File: src/rtl/dm_dma.sv
// dm_dma: word-granular block-transfer engine that drives the data-memory port.
// It copies a block of words or fills a range with a constant, one word at a time.
//
// state | meaning
// IDLE  | waiting for start; memory port outputs held at zero
// RD    | reading one source word into dataBuf
// WR    | writing one word (dataBuf in copy mode, pat in fill mode)
// FIN   | one-cycle completion: done pulses, err reports a rejected request
module dm_dma #(
    parameter int LEN_W = 12
) (
    input  logic             clk,
    input  logic             rst,
    input  logic             start,
    input  logic             fill_en,
    input  logic [31:0]      src_addr,
    input  logic [31:0]      dst_addr,
    input  logic [LEN_W-1:0] len,
    input  logic [31:0]      fill_data,
    output logic             busy,
    output logic             done,
    output logic             err,
    output logic             MemWrite,
    output logic [31:0]      MemAddr,
    output logic [31:0]      MemDataIn,
    input  logic [31:0]      MemDataOut
);

    typedef enum logic [1:0] {
        IDLE = 2'd0,
        RD   = 2'd1,
        WR   = 2'd2,
        FIN  = 2'd3
    } state_t;

    state_t           state;
    logic [31:0]      srcPtr;
    logic [31:0]      dstPtr;
    logic [31:0]      dataBuf;
    logic [31:0]      pat;
    logic [LEN_W-1:0] cnt;
    logic             mode;
    logic             errR;
    logic             misaligned;

    // The source alignment only matters when the request is a copy.
    assign misaligned = (dst_addr[1:0] != 2'b00) || (!fill_en && (src_addr[1:0] != 2'b00));

    // Transfer sequencer: request latching, validation, pointer and count updates.
    always_ff @(posedge clk) begin
        if (!rst) begin
            state   <= IDLE;
            srcPtr  <= '0;
            dstPtr  <= '0;
            dataBuf <= '0;
            pat     <= '0;
            cnt     <= '0;
            mode    <= 1'b0;
            errR    <= 1'b0;
        end else begin
            case (state)
                IDLE: begin
                    if (start) begin
                        srcPtr <= src_addr;
                        dstPtr <= dst_addr;
                        cnt    <= len;
                        mode   <= fill_en;
                        pat    <= fill_data;
                        if (misaligned) begin
                            errR  <= 1'b1;
                            state <= FIN;
                        end else if (len == '0) begin
                            errR  <= 1'b0;
                            state <= FIN;
                        end else begin
                            errR  <= 1'b0;
                            state <= fill_en ? WR : RD;
                        end
                    end
                end
                RD: begin
                    dataBuf <= MemDataOut;
                    srcPtr  <= srcPtr + 32'd4;
                    state   <= WR;
                end
                WR: begin
                    dstPtr <= dstPtr + 32'd4;
                    cnt    <= cnt - 1'b1;
                    // Strictly ascending read-then-write: overlapping forward copies replicate.
                    if (cnt == {{(LEN_W-1){1'b0}}, 1'b1})
                        state <= FIN;
                    else
                        state <= mode ? WR : RD;
                end
                FIN: begin
                    errR  <= 1'b0;
                    state <= IDLE;
                end
                default: state <= IDLE;
            endcase
        end
    end

    // Memory port and status outputs decoded from the registered state and pointers.
    always_comb begin
        MemWrite  = 1'b0;
        MemAddr   = '0;
        MemDataIn = '0;
        case (state)
            RD: MemAddr = srcPtr;
            WR: begin
                MemAddr   = dstPtr;
                MemWrite  = 1'b1;
                MemDataIn = mode ? pat : dataBuf;
            end
            default: ;
        endcase
        busy = (state != IDLE);
        done = (state == FIN);
        err  = (state == FIN) && errR;
    end

endmodule

File: config.mk
export PLATFORM = asap7
export DESIGN_NAME = dm_dma
export DESIGN_NICKNAME = d
export VERILOG_FILES = /design/src/rtl/dm_dma.sv
export SDC_FILE = /design/constraint.sdc
export NUM_CORES = 1
export LEC_CHECK = 0
export BUFFER_PORTS_ARGS = -buffer_cell BUFx2_ASAP7_75t_R
export CAP_MARGIN = 20
export CORE_MARGIN = 1
export CORE_UTILIZATION = 60
export CORNER = TC
export CTS_CLUSTER_DIAMETER = 50
export DETAILED_ROUTE_END_ITERATION = 10
export GPL_TIMING_DRIVEN = 0
export PLACE_DENSITY = 0.88
export SYNTH_ARGS = -nofsm -noshare
export SYNTH_HDL_FRONTEND = slang
export SYNTH_SLANG_ARGS = --single-unit
File: constraint.sdc
# times in ps, capacitances in fF
create_clock -name clk -period 910 [get_ports clk]
set_input_delay 0 -clock clk [delete_from_list [all_inputs] [get_ports clk]]
set_output_delay 0 -clock clk [all_outputs]
set_load 2 [all_outputs]
File: asap7_excerpts/config.mk
# From asap7/config.mk (excerpt)
# The design's config.mk overrides what is set with ?=.
export DONT_USE_CELLS          = *x1p*_ASAP7* *xp*_ASAP7*
export DONT_USE_CELLS          += SDF* ICG*
export IO_PLACER_H             ?= M4
export IO_PLACER_V             ?= M5
export PLACE_DENSITY ?= 0.60
export MIN_ROUTING_LAYER       ?= M2
export MIN_CLK_ROUTING_LAYER   ?= M4
export MAX_ROUTING_LAYER       ?= M7
File: asap7_excerpts/tech.lef
# From asap7/lef/asap7_tech_1x_201209.lef (excerpt)
LAYER M2
  TYPE ROUTING ;
  DIRECTION HORIZONTAL ;
  WIDTH 0.018 ;
  PITCH 0.045 0.036 ;
END M2
LAYER M3
  TYPE ROUTING ;
  DIRECTION VERTICAL ;
  PITCH 0.036 ;
  WIDTH 0.018 ;
END M3
LAYER M4
  TYPE ROUTING ;
  DIRECTION HORIZONTAL ;
  PITCH 0.048 ;
  WIDTH 0.024 ;
END M4
LAYER M5
  TYPE ROUTING ;
  DIRECTION VERTICAL ;
  PITCH 0.048 ;
  WIDTH 0.024 ;
END M5
LAYER M6
  TYPE ROUTING ;
  DIRECTION HORIZONTAL ;
  PITCH 0.064 ;
  WIDTH 0.032 ;
END M6
LAYER M7
  TYPE ROUTING ;
  DIRECTION VERTICAL ;
  PITCH 0.064 ;
  WIDTH 0.032 ;
  TYPE ROUTING ;
  DIRECTION VERTICAL ;
END M7
# From asap7/lef/asap7sc7p5t_28_R_1x_220121a.lef (excerpt)
SITE asap7sc7p5t
  CLASS CORE ;
  SIZE 0.054 BY 0.270 ;
END asap7sc7p5t
File: asap7_excerpts/setRC.tcl
# From asap7/setRC.tcl (excerpt)
# Resistance in kohm and capacitance in fF, per um of wire. Final timing uses extracted values instead.
set_layer_rc -layer M2 -resistance 4.62311E-02 -capacitance 1.84542E-01
set_layer_rc -layer M3 -resistance 3.63251E-02 -capacitance 1.53955E-01
set_layer_rc -layer M4 -resistance 2.03083E-02 -capacitance 1.89434E-01
set_layer_rc -layer M5 -resistance 1.93005E-02 -capacitance 1.71593E-01
set_layer_rc -layer M6 -resistance 1.18619E-02 -capacitance 1.76146E-01
set_layer_rc -layer M7 -resistance 1.25311E-02 -capacitance 1.47030E-01
set_wire_rc -signal -resistance 3.23151E-02 -capacitance 1.73323E-01
set_wire_rc -clock -resistance 5.13971E-02 -capacitance 1.44549E-01
File: asap7_excerpts/cells.lib
/* Parts of the Liberty data used for synthesis and timing (excerpt, values as in the source). It
   holds, for a selection of cell families, the type with the most instances after synthesis of the
   first run. It also covers part of the worst setup path after synthesis of the first run. Delay
   tables are given for some arcs of that path, cut to the rows and columns near its slews and
   loads. Units and nominal conditions, the same in each file, are given once. Everything else is
   left out. */
/* asap7/lib/NLDM/asap7sc7p5t_AO_RVT_TT_nldm_211120.lib.gz */
library (asap7sc7p5t_AO_RVT_TT_nldm_211120) {
  delay_model : table_lookup;
  capacitive_load_unit (1,ff);
  leakage_power_unit : "1pW";
  time_unit : "1ps";
  voltage_unit : "1V";
  nom_temperature : 25;
  nom_voltage : 0.7;
  operating_conditions (PVT_0P7V_25C) {
    process : 1;
    temperature : 25;
    voltage : 0.7;
  }
  lu_table_template (delay_template_7x7_x1) {
    variable_1 : input_net_transition;
    variable_2 : total_output_net_capacitance;
  }
  cell (AOI21x1_ASAP7_75t_R) {
    area : 0.11664;
    pin (Y) {
      direction : output;
      function : "(!A1 * !B) + (!A2 * !B)";
      timing () {
        related_pin : "A1";
        timing_sense : negative_unate;
        timing_type : combinational;
        cell_rise (delay_template_7x7_x1) {
          index_1 ("5, 10, 20");
          index_2 ("0.36, 0.72, 1.44");
          values ( \
            "8.22399, 9.76198, 12.7172", \
            "9.4793, 11.0027, 13.9756", \
            "11.3523, 13.1862, 16.4899" \
          );
        }
      }
    }
    pin (A1) {
      direction : input;
      capacitance : 1.11252;
    }
    pin (A2) {
      direction : input;
      capacitance : 0.963289;
    }
    pin (B) {
      direction : input;
      capacitance : 1.13437;
    }
  }
}
/* asap7/lib/NLDM/asap7sc7p5t_INVBUF_RVT_TT_nldm_220122.lib.gz */
library (asap7sc7p5t_INVBUF_RVT_TT_nldm_211120) {
  lu_table_template (delay_template_7x7_x1) {
    variable_1 : input_net_transition;
    variable_2 : total_output_net_capacitance;
  }
  cell (BUFx2_ASAP7_75t_R) {
    area : 0.0729;
    leakage_power () {
      value : 136.426;
    }
    pin (Y) {
      direction : output;
      function : "A";
    }
    pin (A) {
      direction : input;
      capacitance : 0.534279;
    }
  }
  cell (BUFx3_ASAP7_75t_R) {
    area : 0.08748;
    pin (Y) {
      direction : output;
      function : "A";
      timing () {
        related_pin : "A";
        timing_sense : positive_unate;
        timing_type : combinational;
        cell_fall (delay_template_7x7_x1) {
          index_1 ("10, 20, 40");
          index_2 ("2.88, 5.76, 11.52");
          values ( \
            "20.5664, 24.3236, 30.9962", \
            "24.2364, 27.9728, 34.4761", \
            "30.5576, 34.4179, 41.1153" \
          );
        }
      }
    }
    pin (A) {
      direction : input;
      capacitance : 0.62959;
    }
  }
  cell (INVx1_ASAP7_75t_R) {
    area : 0.04374;
    leakage_power () {
      value : 51.1588;
    }
    pin (Y) {
      direction : output;
      function : "!A";
    }
    pin (A) {
      direction : input;
      capacitance : 0.619928;
    }
  }
}
/* asap7/lib/NLDM/asap7sc7p5t_OA_RVT_TT_nldm_211120.lib.gz */
library (asap7sc7p5t_OA_RVT_TT_nldm_211120) {
  lu_table_template (delay_template_7x7_x1) {
    variable_1 : input_net_transition;
    variable_2 : total_output_net_capacitance;
  }
  cell (OA211x2_ASAP7_75t_R) {
    area : 0.11664;
    leakage_power () {
      value : 158.446;
    }
    pin (Y) {
      direction : output;
      function : "(A1 * B * C) + (A2 * B * C)";
    }
    pin (A1) {
      direction : input;
      capacitance : 0.488092;
    }
    pin (A2) {
      direction : input;
      capacitance : 0.516908;
    }
    pin (B) {
      direction : input;
      capacitance : 0.393812;
    }
    pin (C) {
      direction : input;
      capacitance : 0.404454;
    }
  }
  cell (OA21x2_ASAP7_75t_R) {
    area : 0.10206;
    pin (Y) {
      direction : output;
      function : "(A1 * B) + (A2 * B)";
      timing () {
        related_pin : "A2";
        timing_sense : positive_unate;
        timing_type : combinational;
        cell_rise (delay_template_7x7_x1) {
          index_1 ("10, 20");
          index_2 ("1.44, 2.88");
          values ( \
            "21.9589, 25.6327", \
            "25.0815, 28.7889" \
          );
        }
      }
    }
    pin (A1) {
      direction : input;
      capacitance : 0.554684;
    }
    pin (A2) {
      direction : input;
      capacitance : 0.584891;
    }
    pin (B) {
      direction : input;
      capacitance : 0.572654;
    }
  }
}
/* asap7/lib/NLDM/asap7sc7p5t_SEQ_RVT_TT_nldm_220123.lib */
library (asap7sc7p5t_SEQ_RVT_TT_nldm_220123) {
  lu_table_template (delay_template_7x7) {
    variable_1 : input_net_transition;
    variable_2 : total_output_net_capacitance;
  }
  cell (DFFHQNx1_ASAP7_75t_R) {
    area : 0.2916;
    leakage_power () {
      value : 229.737;
    }
    pin (QN) {
      direction : output;
      function : "IQN";
      timing () {
        related_pin : "CLK";
        timing_sense : non_unate;
        timing_type : rising_edge;
        cell_fall (delay_template_7x7) {
          index_1 ("5, 10");
          index_2 ("1.44, 2.88, 5.76, 11.52");
          values ( \
            "50.6291, 58.9449, 71.3712, 92.0028", \
            "52.3665, 60.6831, 73.1098, 93.7363" \
          );
        }
      }
    }
    pin (CLK) {
      direction : input;
      capacitance : 0.474736;
    }
    pin (D) {
      direction : input;
      capacitance : 0.558822;
    }
    ff (IQN,IQNN) {
      clocked_on : "CLK";
      next_state : "!D";
    }
  }
}
/* asap7/lib/NLDM/asap7sc7p5t_SIMPLE_RVT_TT_nldm_211120.lib.gz */
library (asap7sc7p5t_SIMPLE_RVT_TT_nldm_211120) {
  lu_table_template (delay_template_7x7_x1) {
    variable_1 : input_net_transition;
    variable_2 : total_output_net_capacitance;
  }
  cell (NAND2x1_ASAP7_75t_R) {
    area : 0.08748;
    leakage_power () {
      value : 91.2355;
    }
    pin (Y) {
      direction : output;
      function : "(!A) + (!B)";
    }
    pin (A) {
      direction : input;
      capacitance : 0.990183;
    }
    pin (B) {
      direction : input;
      capacitance : 0.990331;
    }
  }
  cell (OR4x1_ASAP7_75t_R) {
    area : 0.10206;
    pin (Y) {
      direction : output;
      function : "(A) + (B) + (C) + (D)";
      timing () {
        related_pin : "B";
        timing_sense : positive_unate;
        timing_type : combinational;
        cell_fall (delay_template_7x7_x1) {
          index_1 ("5, 10, 20, 40");
          index_2 ("2.88, 5.76");
          values ( \
            "45.0185, 56.0514", \
            "46.0291, 57.0658", \
            "48.1986, 59.2439", \
            "52.866, 63.899" \
          );
        }
      }
    }
    pin (A) {
      direction : input;
      capacitance : 0.596175;
    }
    pin (B) {
      direction : input;
      capacitance : 0.551855;
    }
    pin (C) {
      direction : input;
      capacitance : 0.547777;
    }
    pin (D) {
      direction : input;
      capacitance : 0.567232;
    }
  }
}
[Word-level counts from Yosys, hierarchy flattened]
Cells that the tools add are included.
Operators by class
  add/subtract/negate cells: 3
  eq/ne operators: 5
  mux-type cells: 20
  reductions and logical operators: 16
Operators by type and width (count)
  $pmux W32 S2: 3
  $mux W32: 4
  $add A32 B3 Y32 const B: 2
  $pmux W12 S2: 1
  $eq A12 B1 Y1 const B: 1
  $logic_not A12 Y1: 1
  $mux W12: 1
  $mux W2: 6
  $reduce_bool A2 Y1: 6
  $sub A12 B1 Y12 const B: 1
  $pmux W2 S4: 1
  $reduce_and A2 Y1: 4
  $eq A2 B2 Y1 const B: 2
  $mux W1: 3
  $eq A2 B1 Y1 const B: 1
  $logic_and A1 B1 Y1: 2
  $logic_not A2 Y1: 1
  $ne A2 B2 Y1 const B: 1
  $pmux W1 S2: 1
  $logic_not A1 Y1: 1
  $logic_or A1 B1 Y1: 1
Word-level totals
  bits in registers: 144
  logic and storage cells: 52

[Logic depth before layout (Yosys ltp)]
Gate-level depths: netlist of the first run.
  word-level depth: 6
  depth in mapped cells: 8
  mapped depth without buffers: 6

[Worst setup path after synthesis of the first run]
OpenSTA, ideal clock, no wires.
  path type: reg2reg
  start: register dstPtr[2]
  end: register dstPtr[31]
  setup time: 17.9 ps
  arrival: 336.2 ps
  path slack: 555.9 ps
  cell stages (with the launch flop): 9
  buffers on the path: 2
  period minus slack after synthesis: 354.1 ps
  cell sequence: DFFHQNx1 OR5x1 BUFx3 OR4x1 OR3x1 BUFx3 OR4x1 AOI21x1 OA21x2
Between the ends
  word-level cells in the longest chain between the ends: 2
RTL lines
  start, declared: line 38  | logic [31:0] dstPtr;
  start signal, assigned: line 65  | dstPtr <= dst_addr;
  start signal, assigned: line 87  | dstPtr <= dstPtr + 32'd4;
  $add A32 B3 Y32: line 87
  $pmux W32 S2: line 61  | case (state)
No other way between the ends.
A chain may end at the register's enable or synchronous reset.

[Worst setup path in the final report of the first run]
  start: register state[1]
  end: output port MemAddr[3]
Between the ends
  word-level cells in the longest chain between the ends: 2
RTL lines
  start, declared: line 36  | state_t state;
  start signal, assigned: line 77  | state <= fill_en ? WR : RD;
  start signal, assigned: line 93  | state <= mode ? WR : RD;
  $eq A2 B2 Y1 or $eq A2 B1 Y1 (tied branches): line 109  | case (state)
  $pmux W32 S2 *: line 109
  end, declared: line 24  | output logic [31:0] MemAddr,
Every way passes the cells marked *; elsewhere a longest branch is shown, timed or not.

[Use of the excerpt's cells after synthesis of the first run]
Cells by type
  DFFHQNx1: count 144, total area 41.990 µm²
  OA211x2: count 134, total area 15.630 µm²
  NAND2x1: count 108, total area 9.448 µm²
  INVx1: count 91, total area 3.980 µm²
  BUFx2: count 89, total area 6.488 µm²
  OA21x2: count 35, total area 3.572 µm²
  OR4x1: count 21, total area 2.143 µm²
  AOI21x1: count 16, total area 1.866 µm²
  BUFx3: count 3, total area 0.262 µm²
  types not in the excerpt (22): count 329, total area 35.036 µm²
  total: count 970, total area 120.416 µm²

[Cell delays on the worst setup path before layout of the first run]
OpenSTA, ideal clock, no wires.
Start of the path
  path type: reg2reg
  clock arrival at the launching flip-flop: 0.0 ps
Arc by arc
  DFFHQNx1: timing arc CLK->QN, transitions rise->fall, input transition 0.0 ps, output load 4.80 fF, cell delay 65.5 ps
  OR5x1: timing arc A->Y, transitions fall->fall, input transition 47.1 ps, output load 0.63 fF, cell delay 46.1 ps
  BUFx3: timing arc A->Y, transitions fall->fall, input transition 15.7 ps, output load 4.45 fF, cell delay 24.7 ps
  OR4x1: timing arc B->Y, transitions fall->fall, input transition 14.7 ps, output load 3.69 fF, cell delay 50.1 ps
  OR3x1: timing arc C->Y, transitions fall->fall, input transition 34.2 ps, output load 2.82 fF, cell delay 43.1 ps
  BUFx3: timing arc A->Y, transitions fall->fall, input transition 26.2 ps, output load 7.03 fF, cell delay 31.4 ps
  OR4x1: timing arc C->Y, transitions fall->fall, input transition 20.5 ps, output load 1.11 fF, cell delay 41.4 ps
  AOI21x1: timing arc A1->Y, transitions fall->rise, input transition 16.9 ps, output load 0.58 fF, cell delay 11.9 ps
  OA21x2: timing arc A2->Y, transitions rise->rise, input transition 17.5 ps, output load 0.56 fF, cell delay 22.0 ps
At the end point
  arrival: 336.2 ps
  data required time: 892.1 ps
  path slack: 555.9 ps

==> results, run 1 <==
- The run finished, with violations left.
- The checks that failed: negative hold slack.
- The number of distinct standard cells referenced by the synthesized netlist is 31.
- The width of the die is 16.17 µm.
- The number of endpoints failing setup at the final stage is 0.
- The critical path goes through BUFx2 -> INVx2 -> NAND2x1 -> BUFx2 -> BUFx2 -> BUFx2 -> OAI22x1 -> BUFx2.
- The y dimension of the die is 16.17 µm.
- The number of nets with antenna violations after detailed routing is 0.
- The DRC violation total after the first TritonRoute iteration is 456.
- The final count of pins violating max slew is 0.
- Summing all placed instances gives a cell area of 138.8 µm².
- The minimum hold slack is -2.399 ps.
- The first global-routing pass estimated 6394 µm of wire.
- The share of the synthesized area in the top cell type is 0.3487.
- The CTS H-tree depth is 4.
- Of the total synthesized cell area, the portion taken by AND, OR, NAND and NOR gates is 0.2165.
- The count of mapped cells out of synthesis is 970.
- The count of non-filler cells in the finished layout is 1787.
- TritonCTS built the clock tree.
- In this run the critical register-to-register path is launched from dstPtr[2]$_SDFFE_PN0P_.
- For hold timing, the worst endpoint is pat[0]$_SDFFE_PN0P_.
- Across all layers, the routed design uses 15210 vias.
- The latest clock arrival within the worst-skew pair is 88 ps.
- For this run, the number of Yosys warnings is 1.
- In this run the tightest slew margin relative to its limit is 0.5281.
- Counting every net in the synthesized netlist gives 1114.
- The largest family of logic cells by synthesized area is compound AO/OA/AOI/OAI gates.
- The most numerous cell type found on the critical path is BUFx2.
- The type of the tightest min-delay check is input pin to flip-flop.
- The placement-stage worst setup slack is 526.5 ps.
- The slew at the pin closest to its max-slew limit is 151.0 ps.
- No sink is reached through more buffers than the 2 on the longest clock path.
- The shortest clock period the worst path allows after layout is 456.8 ps.
- With fillers left out, the area of the finished cells amounts to 180.1 µm².
- The worst-case IR drop observed on VDD is 1.769 mV.
- The total routing resource utilization after global routing is 0.1937.
- Input and output buffers added on the ports amount to 211.
- Of the cells placed in the final design, the portion with a size suffix greater than 1 is 0.6233.
- Dividing the final minimum period by the clock period gives 0.5020.
- In this run the core area contains 52 standard-cell rows.
- The via count of the first global-routing pass is 12010.
- For this run, the register share of the synthesized area comes to 0.3487.
- The post-route core utilization is 0.9101.
- The cell with the largest stage delay on the worst path is BUFx2.
- The largest net degree at the start of global routing is 17.
- The final worst clock skew is 5.792 ps.
- The leakage power figure is 161.5 nW.
- The final worst-path setup slack is 453.2 ps.
- Sorting the synthesized cells by area gives the leading types as DFFHQNx1 (35%), OA211x2 (13%), NAND2x1 (7.8%), BUFx2 (5.4%), AO21x1 (3.9%).
- Of all cell types, the one taking the most synthesized area is DFFHQNx1.
- 0 antenna diodes ended up in the layout.
- The startpoint of the most critical hold path is fill_data[0].
- Of the total synthesized cell area, the portion taken by XOR and XNOR cells is 0.01598.
- The number of failing hold endpoints at the final stage is 2.
- At the end of routability-driven placement, the weighted congestion stood at 0.6062.
- Clock-pin slew was measured on the worst setup and hold paths at 19 ps.
- The setup path with the least slack is of type flip-flop to output port.
- The wire-length estimate of the detail-placed layout is 2633 µm.
- The commonest non-fill, non-tap cell in the layout is BUFx2.
- The capture point of the worst reg-to-reg path is dstPtr[28]$_SDFFE_PN0P_.
- The die covers 261.3 µm².
- The number of optimization iterations in the first detailed-route pass is 6.
- The routed wirelength normalized by instance count is 3.062 µm.
- Along the worst path, the maximum fanout reaches 10.
- The kind of start point of the critical path is a flip-flop.
- Synthesis inferred 144 register bits.
- The adder and majority gate portion of the synthesized area is 0.
- The total CTS buffers is 17.
- The routed wire length is 5472 µm.
- Counting instances, the worst hold path has a depth of 5.
- For this run, the top clock speed supported by timing is 2189 MHz.
- Setup repair after global routing left no endpoint under its margin.
- During I/O placement, the number of pins put on the boundary was 212.
- The slack of the worst reg-to-reg path is 488 ps.
- The sink count of the clock tree is 144.
- Averaged over all synthesized cells, the footprint is 0.1241 µm².
- In the final design database the tool counted 1814 nets.
- The setup TNS is 0 ps.
- Data on the critical path arrives at its endpoint at 457 ps.
- The total power divided by cell area is 3834 nW/µm².
- The largest single stage delay on the critical path is 58 ps.
- Measured in cells, the most critical reg-to-reg path has a length of 9.
- The nature of the critical path endpoint is an output port.
- The region available for standard cell placement spans 197.9 µm².
- The number of buffers and inverters on the critical path is 6.
- The max-cap violation count is 0.
- The root cell of the clock tree is BUFx4.
- Data on the critical path is required at its endpoint by 910 ps.
- The kind of cell adding the most delay to the critical path is buffers and inverters.
- The area of the mapped netlist is 120.4 µm².
- The overall power is 0.6905 mW.
- The fraction of the mapped netlist area in compound gates was 0.3292.
- From synthesis to final layout, the design area changed by 49.56%.
- After global routing the overflow that remains totals 0.
- The top cell types in the final layout, fill and taps aside, are BUFx2 (770), DFFHQNx1 (144), OA211x2 (134), NAND2x1 (108), INVx1 (91).
- The via density per instance is 8.513.
- For this configuration, the core starts out at a cell density of 0.6085.
- For this run, design rule violations remaining after detail routing come to 0.
- Counting tap cells, the placed design contains a total of 1285 instances.
## kinds of logic (layout without fill, tap and decap cells)
family,count (synthesis),count (layout)
xor+xnor,12,12
simple gates,287,287
flops,144,144
buf+inv,184,897
compound gates,343,343
## worst min-delay path: cells and delay by family
kind / cells / cell delay (ps)
AOI/OAI and AO/OA: 1 / 30
buffers and inverters: 4 / 70
## area by class of cell
class | instances | area, µm²
Clock inverter | 12 | 2.318
Inverter | 92 | 4.039
Fill cell | 513 | 17.79
Tap cell | 104 | 3.033
Sequential cell | 144 | 41.99
Clock buffer | 20 | 4.680
Multi-Input combinational cell | 642 | 67.64
Timing Repair Buffer | 681 | 49.64
Buffer | 92 | 6.751
## cell usage after synthesis
library cell / instances
DFFHQNx1: 144
OA211x2: 134
NAND2x1: 108
INVx1: 91
BUFx2: 89
AO21x1: 53
OR2x2: 42
OR3x1: 37
OA21x2: 35
AND3x1: 26
OAI22x1: 26
AO32x1: 24
OR4x1: 21
AO22x1: 18
AOI21x1: 16
OAI21x1: 16
AND2x2: 14
AO221x1: 13
AND4x1: 12
NOR2x1: 12
OR5x1: 10
XNOR2x2: 7
XOR2x2: 5
AND5x1: 4
AO33x2: 3
BUFx3: 3
OA22x2: 3
AOI221x1: 1
AOI22x1: 1
INVx2: 1
NOR3x1: 1
## what timing repair did
item	in CTS	in global routing
endpoints found under the hold margin	144	120
gates resized for setup	0	0
hold buffers	266	204
setup buffers	0	0
## worst max path at each step
stage / from / endpoint / slack (ps) / cells after the start
2_1_floorplan: dstPtr[2]$_SDFFE_PN0P_ / dstPtr[31]$_SDFFE_PN0P_ / 556 / 8
3_3_place_gp: dstPtr[2]$_SDFFE_PN0P_ / dstPtr[31]$_SDFFE_PN0P_ / 528 / 8
3_5_place_dp: dstPtr[2]$_SDFFE_PN0P_ / dstPtr[31]$_SDFFE_PN0P_ / 526 / 8
4_1_cts: state[1]$_SDFFE_PN0P_ / MemAddr[3] / 480 / 8
5_1_grt: state[1]$_SDFFE_PN0P_ / MemAddr[4] / 451 / 8
6_report: state[1]$_SDFFE_PN0P_ / MemAddr[3] / 453 / 8
## metal layers
| layer | wire (µm) | global-route usage | part of all wire |
|---|---|---|---|
| M3 | 2753 | 0.4276 | 0.50 |
| M6 | 16 | 0 | 0.0029 |
| M7 | 15 | 0 | 0.0027 |
| M5 | 439 | 0.05833 | 0.080 |
| M4 | 953 | 0.05693 | 0.17 |
| M2 | 1294 | 0.3948 | 0.24 |
## sequential cells by signal, summed over array words and instances (netlist names)
signal   count
pat         32
mode         1
dstPtr      32
state        2
srcPtr      32
dataBuf     32
errR         1
cnt         12
## where the power goes
group          switching [mW]  leakage (nW)  total (mW)  internal, mW
clock                  0.0950          8.77       0.213         0.118
combinational           0.115           120       0.234         0.119
sequential             0.0240          32.4       0.244         0.220
No activity file was read; power rests on OpenSTA's default activity.
==> inputs of run 2 (changes only) <==
ABC_AREA = 1   (was unset)
CORE_UTILIZATION = 52   (was 60)
PLACE_DENSITY = 0.8   (was 0.88)
clock period = 400 ps   (was 910 ps; I/O delays follow)
==> run 2 against run 1 <==
The flow now finishes without violations; clock skew rose by 0.83 ps; combinational power rose to 3.8 times the previous value; worst hold slack improved by 4.4 ps; non-clock buffer count rose by 35; count of clock-buffer cells in the layout did not move; register-to-register slack got worse by 390 ps; clock power rose by 110%.
==> results, run 2 <==
- The run finished with clean final reports.
- The number of distinct standard cells referenced by the synthesized netlist is 36 (+16%).
- The commonest register cell after synthesis is DFFHQNx1.
- The CTS tree is built.
- The total setup buffers inserted after CTS is 0 (unchanged).
- The adder and majority gate portion of the synthesized area is 0 (unchanged).
- The critical path ends at MemAddr[3].
- The post-cts gate resize count is 0 (unchanged).
- The detailed placement HPWL was 2998 µm (+14%).
- The maximum vdd ir drop was 5.420 mV (+210%).
- The setup TNS came to 0 ps (unchanged).
- The total CTS buffers is 17 (unchanged).
- Relative to the synthesized area, the layout overhead comes to 44.48%.
- The final worst clock skew is 6.622 ps (+0.8299 ps).
- The slack of the worst reg-to-reg path was 93 ps (-395 ps).
- The via density per instance is 7.231 (-15%).
- The sequential area share after synthesis is 0.2976 (-0.05110).
- The DRC violation total after the first TritonRoute iteration is 296 (-35%).
- The dominant cell type by area after synthesis is DFFHQNx1.
- Counting I/O delays and the setup requirement, the final critical path takes 369.1 ps.
- The clock-pin slew on the worst setup and hold paths was 17 ps (about the same).
- The total length of routed M3 wires is 2541 µm (-7.7%).
- The count of mapped cells out of synthesis was 1211 (+25%).
- Yosys attributes the largest share of cell area to DFFHQNx1 (30%), NAND2x1 (11%), AOI21x1 (11%), AO21x1 (9.4%), NOR2x1 (7.4%).
- Leaving out fill and tap cells, the most frequent cells in the layout are BUFx2 (785), NAND2x1 (183), AO21x1 (152), DFFHQNx1 (144), AOI21x1 (131).
- The final worst-path setup slack is 30.92 ps (-422.3 ps).
- The worst relative slew slack is 0.7666 (+0.2385).
- The routed wire length was 4913 µm (-10%).
- In the post-synthesis netlist, the cell with the most instances is NAND2x1.
- The slew at the pin closest to its max-slew limit is 74.69 ps (-76.31 ps).
- The M2 layer wirelength in the final routing came to 1452 µm (+12%).
- The commonest non-fill, non-tap cell in the layout is BUFx2.
- The data arrival at the endpoint of the critical path is 369 ps (-88 ps).
- The data required time of the worst path is 400 ps (-510 ps).
- The proportion of layout cells with a drive suffix above 1 is 0.5180 (-0.1053).
- The total power divided by cell area is 9862 nW/µm² (+160%).
- By area, the combinational part of the netlist is dominated by compound AO/OA/AOI/OAI gates.
- The I/O pin count is 212 (unchanged).
- The combinational group share of total power is 0.448 (+0.110).
- The area of the die came to 341.2 µm² (+31%).
- The total number of yosys warnings is 1 (unchanged).
- The placed standard-cell area was 160.0 µm² (+15%).
- The CTS H-tree depth is 4 (unchanged).
- Setup repair after global routing left no endpoint under its margin.
- The final design instance area without fill is 203.8 µm² (+13%).
- The final layout net count came to 2100 (+16%).
- The number of nets with antenna violations after detailed routing is 0 (unchanged).
- The standard cell core area was 265.9 µm² (+34%).
- The post-synthesis async set-or-reset flop share is 0 (unchanged).
- The y dimension of the die is 18.47 µm (+14%).
- The area of the mapped netlist came to 141.1 µm² (+17%).
- The leakage power figure is 175.6 nW (+8.8%).
- The number of cells on the worst reg-to-reg path came to 10 (+1).
- The final count of pins violating max slew came to 0 (unchanged).
- The kind of start point of the critical path is a flip-flop.
- The final RePlAce weighted congestion is 0.5963 (-1.6%).
- The routed wirelength normalized by instance count is 2.352 µm (-23%).
- In this run the worst hold path is classified as input pin to flip-flop.
- The relative contribution of sequential cells to total power is 0.329 (-0.024).
- The total internal power is 1.223 mW (+170%).
- The per-instance average area after synthesis was 0.1165 µm² (-6.1%).
- The via count of the first global-routing pass is 13010 (+8.3%).
- The effective utilization at floorplan is 0.5305 (-0.07799).
- The total of flip-flops plus latches after synthesis is 144 (unchanged).
- The number of endpoints failing setup at the final stage is 0 (unchanged).
- The max-cap violation count is 0 (unchanged).
- The total routing resource utilization after global routing was 0.1512 (-0.04254).
- The total number of placement rows is 60 (+15%).
- The fraction of the mapped netlist area in compound gates is 0.3311 (+0.001878).
- The final critical-path share of the clock period is 0.9227.
- The critical path in this run is classified as flip-flop to output port.
- For this run, the top clock speed supported by timing is 2709 MHz.
- The width of the die is 18.47 µm (+14%).
- The total number of vias is 15110 (-0.70%).
- The post-synthesis net count is 1355 (+22%).
- The share of the synthesized area in the top cell type is 0.2976 (-0.05110).
- The most critical setup path has its startpoint at state[1]$_SDFFE_PN0P_.
- The nature of the critical path endpoint is an output port.
- The number of failing hold endpoints at the final stage is 0 (-2).
- The number of buffers added on ports is 211 (unchanged).
- The number of inserted diodes is 0 (unchanged).
- The final routed DRC violation total is 0 (unchanged).
- The buffer depth of the longest clock path came to 2 (unchanged).
- The placement-stage worst setup slack came to 125.0 ps (-401.4 ps).
- The largest net degree at the start of global routing is 17 (unchanged).
- The sink count of the clock tree is 144 (unchanged).
- The capture point of the worst reg-to-reg path is cnt[9]$_SDFFE_PN0P_.
- By count the netlist is led by NAND2x1 (183), AO21x1 (152), DFFHQNx1 (144), AOI21x1 (131), NOR2x1 (120).
- The parity-gate share of the synthesized area counting xor and xnor cells is 0.005684 (-0.01030).
- The latest clock arrival within the worst-skew pair is 88 ps (about the same).
- The global-route wire length before repair was 6609 µm (+3.4%).
- The fraction of power spent switching nets is 0.3916 (+0.05274).
- The worst register-to-register path begins at state[0]$_SDFFE_PN0P_.
- The largest fanout on the critical path is 10 (unchanged).
- The area fraction in and, or, nand and nor cells after synthesis is 0.2856 (+0.06913).
- The number of optimization iterations in the first detailed-route pass came to 4 (-2).
- The root cell of the clock tree is BUFx4.
- The hold-fix buffer count after cts is 318 (+20%).
- The relative contribution of the clock network to total power came to 0.223 (-0.086).
- The M4 layer wire length in the routed design was 688 µm (-28%).
- The residual overflow from global routing was 0 (unchanged).
- The total net switching power is 0.7872 mW (+240%).
## run 2: cell families after synthesis
| logic type | after synthesis |
|---|---|
| AND/OR/NAND/NOR | 439 |
| flip-flops | 144 |
| XOR/XNOR | 5 |
| buffers and inverters | 184 |
| AO/OA/AOI/OAI | 439 |
## run 2: per-layer routing
layer,GRT usage,vias to the layer above
M7,0,-
M6,0,0
M5,0.04700,2
M4,0.03833,233
M3,0.3176,1465
M2,0.3317,7818
M1,-,5588
## run 2: power groups by stage
stage	registers, mW	logic, mW	clock network (mW)
finish	0.662	0.900	0.448
global route	0.664	0.927	0.458
CTS	0.656	0.815	0.442
detailed placement	0.669	0.717	0
global placement	0.669	0.712	0
floorplan	0.660	0.580	0
## run 2: critical path, stage by stage (launching register included)
cell and delay, ps:
DFFHQNx1 73, INVx3 27, NOR2x2 28, BUFx2 49
BUFx2 43, AO22x1 35, BUFx2 24
## run 2: layout make-up
type                       count  area [µm²]
clock inverter                12       2.202
clock buffer                  20       4.126
fill                        1103       62.10
buffer                        82       6.634
tap                          120       3.499
multi-input combinational    883       87.82
inverter                     102       4.651
timing repair buffer         726       52.93
sequential                   144       41.99
## run 2: worst min path at each step
| stage | start | to | slack, ps | cells after the start |
|---|---|---|---|---|
| finish | src_addr[24] | srcPtr[24]$_SDFFE_PN0P_ | 2 | 7 |
| floorplan | src_addr[5] | srcPtr[5]$_SDFFE_PN0P_ | 7 | 2 |
| CTS | src_addr[25] | srcPtr[25]$_SDFFE_PN0P_ | -45 | 4 |
| detailed placement | src_addr[5] | srcPtr[5]$_SDFFE_PN0P_ | 26 | 3 |
| global placement | src_addr[7] | srcPtr[7]$_SDFFE_PN0P_ | 25 | 3 |
| global route | src_addr[27] | srcPtr[27]$_SDFFE_PN0P_ | 0.2 | 7 |
## run 2: through the flow
stage	hold WS [ps]	total power [mW]	util	instances
detailed placement	25.59	1.387	0.6015	1542
CTS	-45.37	1.913	0.7125	1892
finish	1.989	2.010	0.7665	2089
global placement	25.40	1.380	0.6015	1542
global route	0.2168	2.049	0.7665	2089
floorplan	6.745	1.240	-	1211
==> inputs of run 3 (changes only) <==
ABC_AREA = 0   (was 1)
CORE_UTILIZATION = 50   (was 52)
PLACE_DENSITY = 0.87   (was 0.8)
SLEW_MARGIN = 20   (was unset)
==> run 3 against run 2 <==
The run now ends with negative hold slack unresolved; sequential share of layout area increased by 2.7 points; critical path depth up 3; clock power is 7.1% lower; critical endpoint is now dstPtr[28]$_SDFFE_PN0P_; largest power group is now sequential cells.
==> results, run 3 (synthesis results as in run 1) <==
- The flow ran to the end, but the final reports show violations.
- The final reports fail on negative hold slack.
- The kind of critical path is flip-flop to flip-flop.
- The largest fanout on the critical path is 10 (unchanged).
- The standard cell core area came to 237.7 µm² (-11%).
- The minimum hold slack is -0.08601 ps (-2.075 ps).
- The total number of vias came to 13680 (-9.5%).
- The proportion of layout cells with a drive suffix above 1 is 0.6276 (+0.1095).
- The CTS H-tree depth is 4 (unchanged).
- The CTS tree is built.
- The via density per instance is 7.551 (+4.4%).
- Traced cell by cell, the critical path runs through OR5x1 -> BUFx3 -> OR4x1 -> OR3x1 -> BUFx3 -> OR3x1 -> NAND2x1 -> AO32x1 -> BUFx2.
- The routed wire length came to 4503 µm (-8.3%).
- The cell sitting at the root of the clock tree is a BUFx4.
- Setup repair after global routing left no endpoint under its margin.
- The via count of the first global-routing pass is 11600 (-11%).
- The slack of the worst reg-to-reg path is 8 ps (-85 ps).
- The final worst clock skew is 6.311 ps (-0.3107 ps).
- The sink count of the clock tree is 144 (unchanged).
- The largest net degree at the start of global routing is 17 (unchanged).
- The number of buffers added on ports is 211 (unchanged).
- The data required time of the worst path is 474 ps (+74 ps).
- The type of the tightest min-delay check is input pin to flip-flop.
- Relative to the synthesized area, the layout overhead comes to 49.53%.
- The startpoint of the most critical hold path is src_addr[10].
- The count of buffering cells on the critical path with inverters included is 3 (-1).
- The total number of placement rows is 57 (-5.0%).
- The effective utilization at floorplan is 0.5066 (-0.02391).
- The y dimension of the die came to 17.52 µm (-5.2%).
- The final routed DRC violation total is 0 (unchanged).
- The total routing resource utilization after global routing came to 0.1588 (+0.007649).
- The kind of cell adding the most delay to the critical path is simple AND/OR/NAND/NOR gates.
- The data arrival at the endpoint of the critical path is 465 ps (+96 ps).
- The overall power was 1.482 mW (-26%).
- The number of optimization iterations in the first detailed-route pass was 4 (unchanged).
- The biggest cell delay along the critical path is 65 ps (-8 ps).
- The DRC violation total after the first TritonRoute iteration is 317 (+7.1%).
- The I/O pin count was 212 (unchanged).
- The number of failing hold endpoints at the final stage is 1 (+1).
- The worst relative slew slack is 0.5405 (-0.2261).
- The number of nets with antenna violations after detailed routing is 0 (unchanged).
- The setup TNS is 0 ps (unchanged).
- The post-route core utilization is 0.7576 (-0.008926).
- The detailed placement HPWL is 2680 µm (-11%).
- The routed wirelength normalized by instance count is 2.486 µm (+5.7%).
- Leaving out fill and tap cells, the most frequent cell in the layout is BUFx2.
- The final layout net count is 1829 (-13%).
- The latest clock arrival within the worst-skew pair came to 87 ps (-2 ps).
- The number of inserted diodes is 0 (unchanged).
- The area of the die is 306.9 µm² (-10%).
- The register area is 42.01 µm² (about the same).
- The leakage power figure is 161.9 nW (-7.8%).
- The largest individual stage delay along the critical path comes from the cell DFFHQNx1.
- The final critical-path share of the clock period is 0.9788 (+0.05615).
- The filler cell count is 994 (-9.9%).
- The width of the die is 17.52 µm (-5.2%).
- The maximum vdd ir drop was 4.080 mV (-25%).
- The peak clock frequency supported by timing is 2554 MHz (-5.7%).
- The total power divided by cell area was 8229 nW/µm² (-17%).
- The buffer depth of the longest clock path is 2 (unchanged).
- The final RePlAce weighted congestion is 0.6169 (+3.5%).
- The final count of pins violating max slew was 0 (unchanged).
- The shortest clock period the worst path allows after layout came to 391.5 ps (+22.46 ps).
- The library cells used most frequently in the layout, excluding fill and tap cells, are BUFx2 (776), DFFHQNx1 (143), OA211x2 (134), NAND2x1 (107), INVx1 (91).
- The slew at the pin closest to its max-slew limit is 147.0 ps (+72.36 ps).
- The startpoint identified for the worst register-to-register timing path is dstPtr[6]$_SDFFE_PN0P_.
- The area of the multi-input gates is 67.69 µm² (-23%).
- The clock-pin slew on the worst setup and hold paths was 17 ps (about the same).
- The nature of the critical path endpoint is a flip-flop.
- The total CTS buffers is 17 (unchanged).
- The kind of start point of the critical path is a flip-flop.
- The number of cells on the worst reg-to-reg path is 9 (-1).
- The hold-critical path depth is 5 (-2).
- The destination of the worst hold path is srcPtr[10]$_SDFFE_PN0P_.
- The global-route wire length before repair is 6098 µm (-7.7%).
- The max-cap violation count was 0 (unchanged).
- The number of endpoints failing setup at the final stage is 0 (unchanged).
- The capture point of the worst reg-to-reg path is dstPtr[28]$_SDFFE_PN0P_.
- The residual overflow from global routing is 0 (unchanged).
-- run 3: cell types whose count changed in the layout (fill, tap and decap cells not counted), moves of 16 or more --
| cell | change |
|---|---|
| AOI21x1 | -115 |
| NAND2x1 | -76 |
| OR2x2 | +27 |
| AO22x1 | +16 |
| NOR2x1 | -108 |
| AO32x1 | +22 |
| AND3x1 | -21 |
| OA211x2 | +63 |
| OAI22x1 | +25 |
| AO21x1 | -99 |
-- run 3: worst max-delay path by stage --
| stage | slack, ps | from | end | cells after the start |
|---|---|---|---|---|
| 2_1_floorplan | 46 | dstPtr[2]$_SDFFE_PN0P_ | dstPtr[31]$_SDFFE_PN0P_ | 8 |
| 3_3_place_gp | 18 | dstPtr[2]$_SDFFE_PN0P_ | dstPtr[31]$_SDFFE_PN0P_ | 8 |
| 3_5_place_dp | 19 | dstPtr[2]$_SDFFE_PN0P_ | dstPtr[31]$_SDFFE_PN0P_ | 8 |
| 4_1_cts | 0.3 | state[1]$_SDFFE_PN0P_ | MemAddr[30] | 8 |
| 5_1_grt | 2 | dstPtr[6]$_SDFFE_PN0P_ | dstPtr[21]$_SDFFE_PN0P_ | 9 |
| 6_report | 8 | dstPtr[6]$_SDFFE_PN0P_ | dstPtr[28]$_SDFFE_PN0P_ | 9 |
-- run 3: area by class of cell --
cell class	instances	share of cell area
Multi-Input combinational cell	642	0.3760
Inverter	92	0.02243
Clock buffer	22	0.02316
Timing Repair Buffer	697	0.2826
Sequential cell	144	0.2333
Buffer	91	0.03814
Clock inverter	9	0.005992
Tap cell	114	0.01846
-- run 3: report_power, final --
part | switching, mW | internal (mW)
Sequential | 0.0485 | 0.501
Clock | 0.191 | 0.226
Combinational | 0.241 | 0.275
Total | 0.481 | 1.00
-- run 3: metrics by stage --
step	setup WS (ps)	cells	area [µm²]	hold slack [ps]
detailed placement	18.68	1295	139.1	35.84
global placement	18.30	1295	139.1	35.79
CTS	0.2546	1594	164.0	-42.56
finish	8.461	1811	180.1	-0.08601
floorplan	45.86	970	120.4	18.52
global route	1.636	1811	180.1	-0.2598
-- run 3: repair_timing --
item,4_1_cts,5_1_grt
hold buffers,268,213
endpoints found under the hold margin,144,125
gates resized for setup,4,7
setup buffers,0,5
setup endpoints to repair,20,61
-- run 3: metal layers --
metal | vias to the layer above | part of all wire | wire (µm) | track usage
M2 | 7076 | 0.28 | 1265 | 0.3326
M4 | 214 | 0.16 | 720 | 0.05889
M3 | 1437 | 0.52 | 2326 | 0.3392
M5 | 0 | 0.042 | 190 | 0.04050
M1 | 4948 | - | - | -
M7 | - | 0 | 0 | 0
M6 | 0 | 0 | 0 | 0
-- run 3: worst reg2reg max path: stages (launching register included) --
cell,delay [ps]
DFFHQNx1,65
OR5x1,52
BUFx3,27
OR4x1,56
OR3x1,48
BUFx3,35
OR3x1,40
NAND2x1,14
AO32x1,26
BUFx2,18
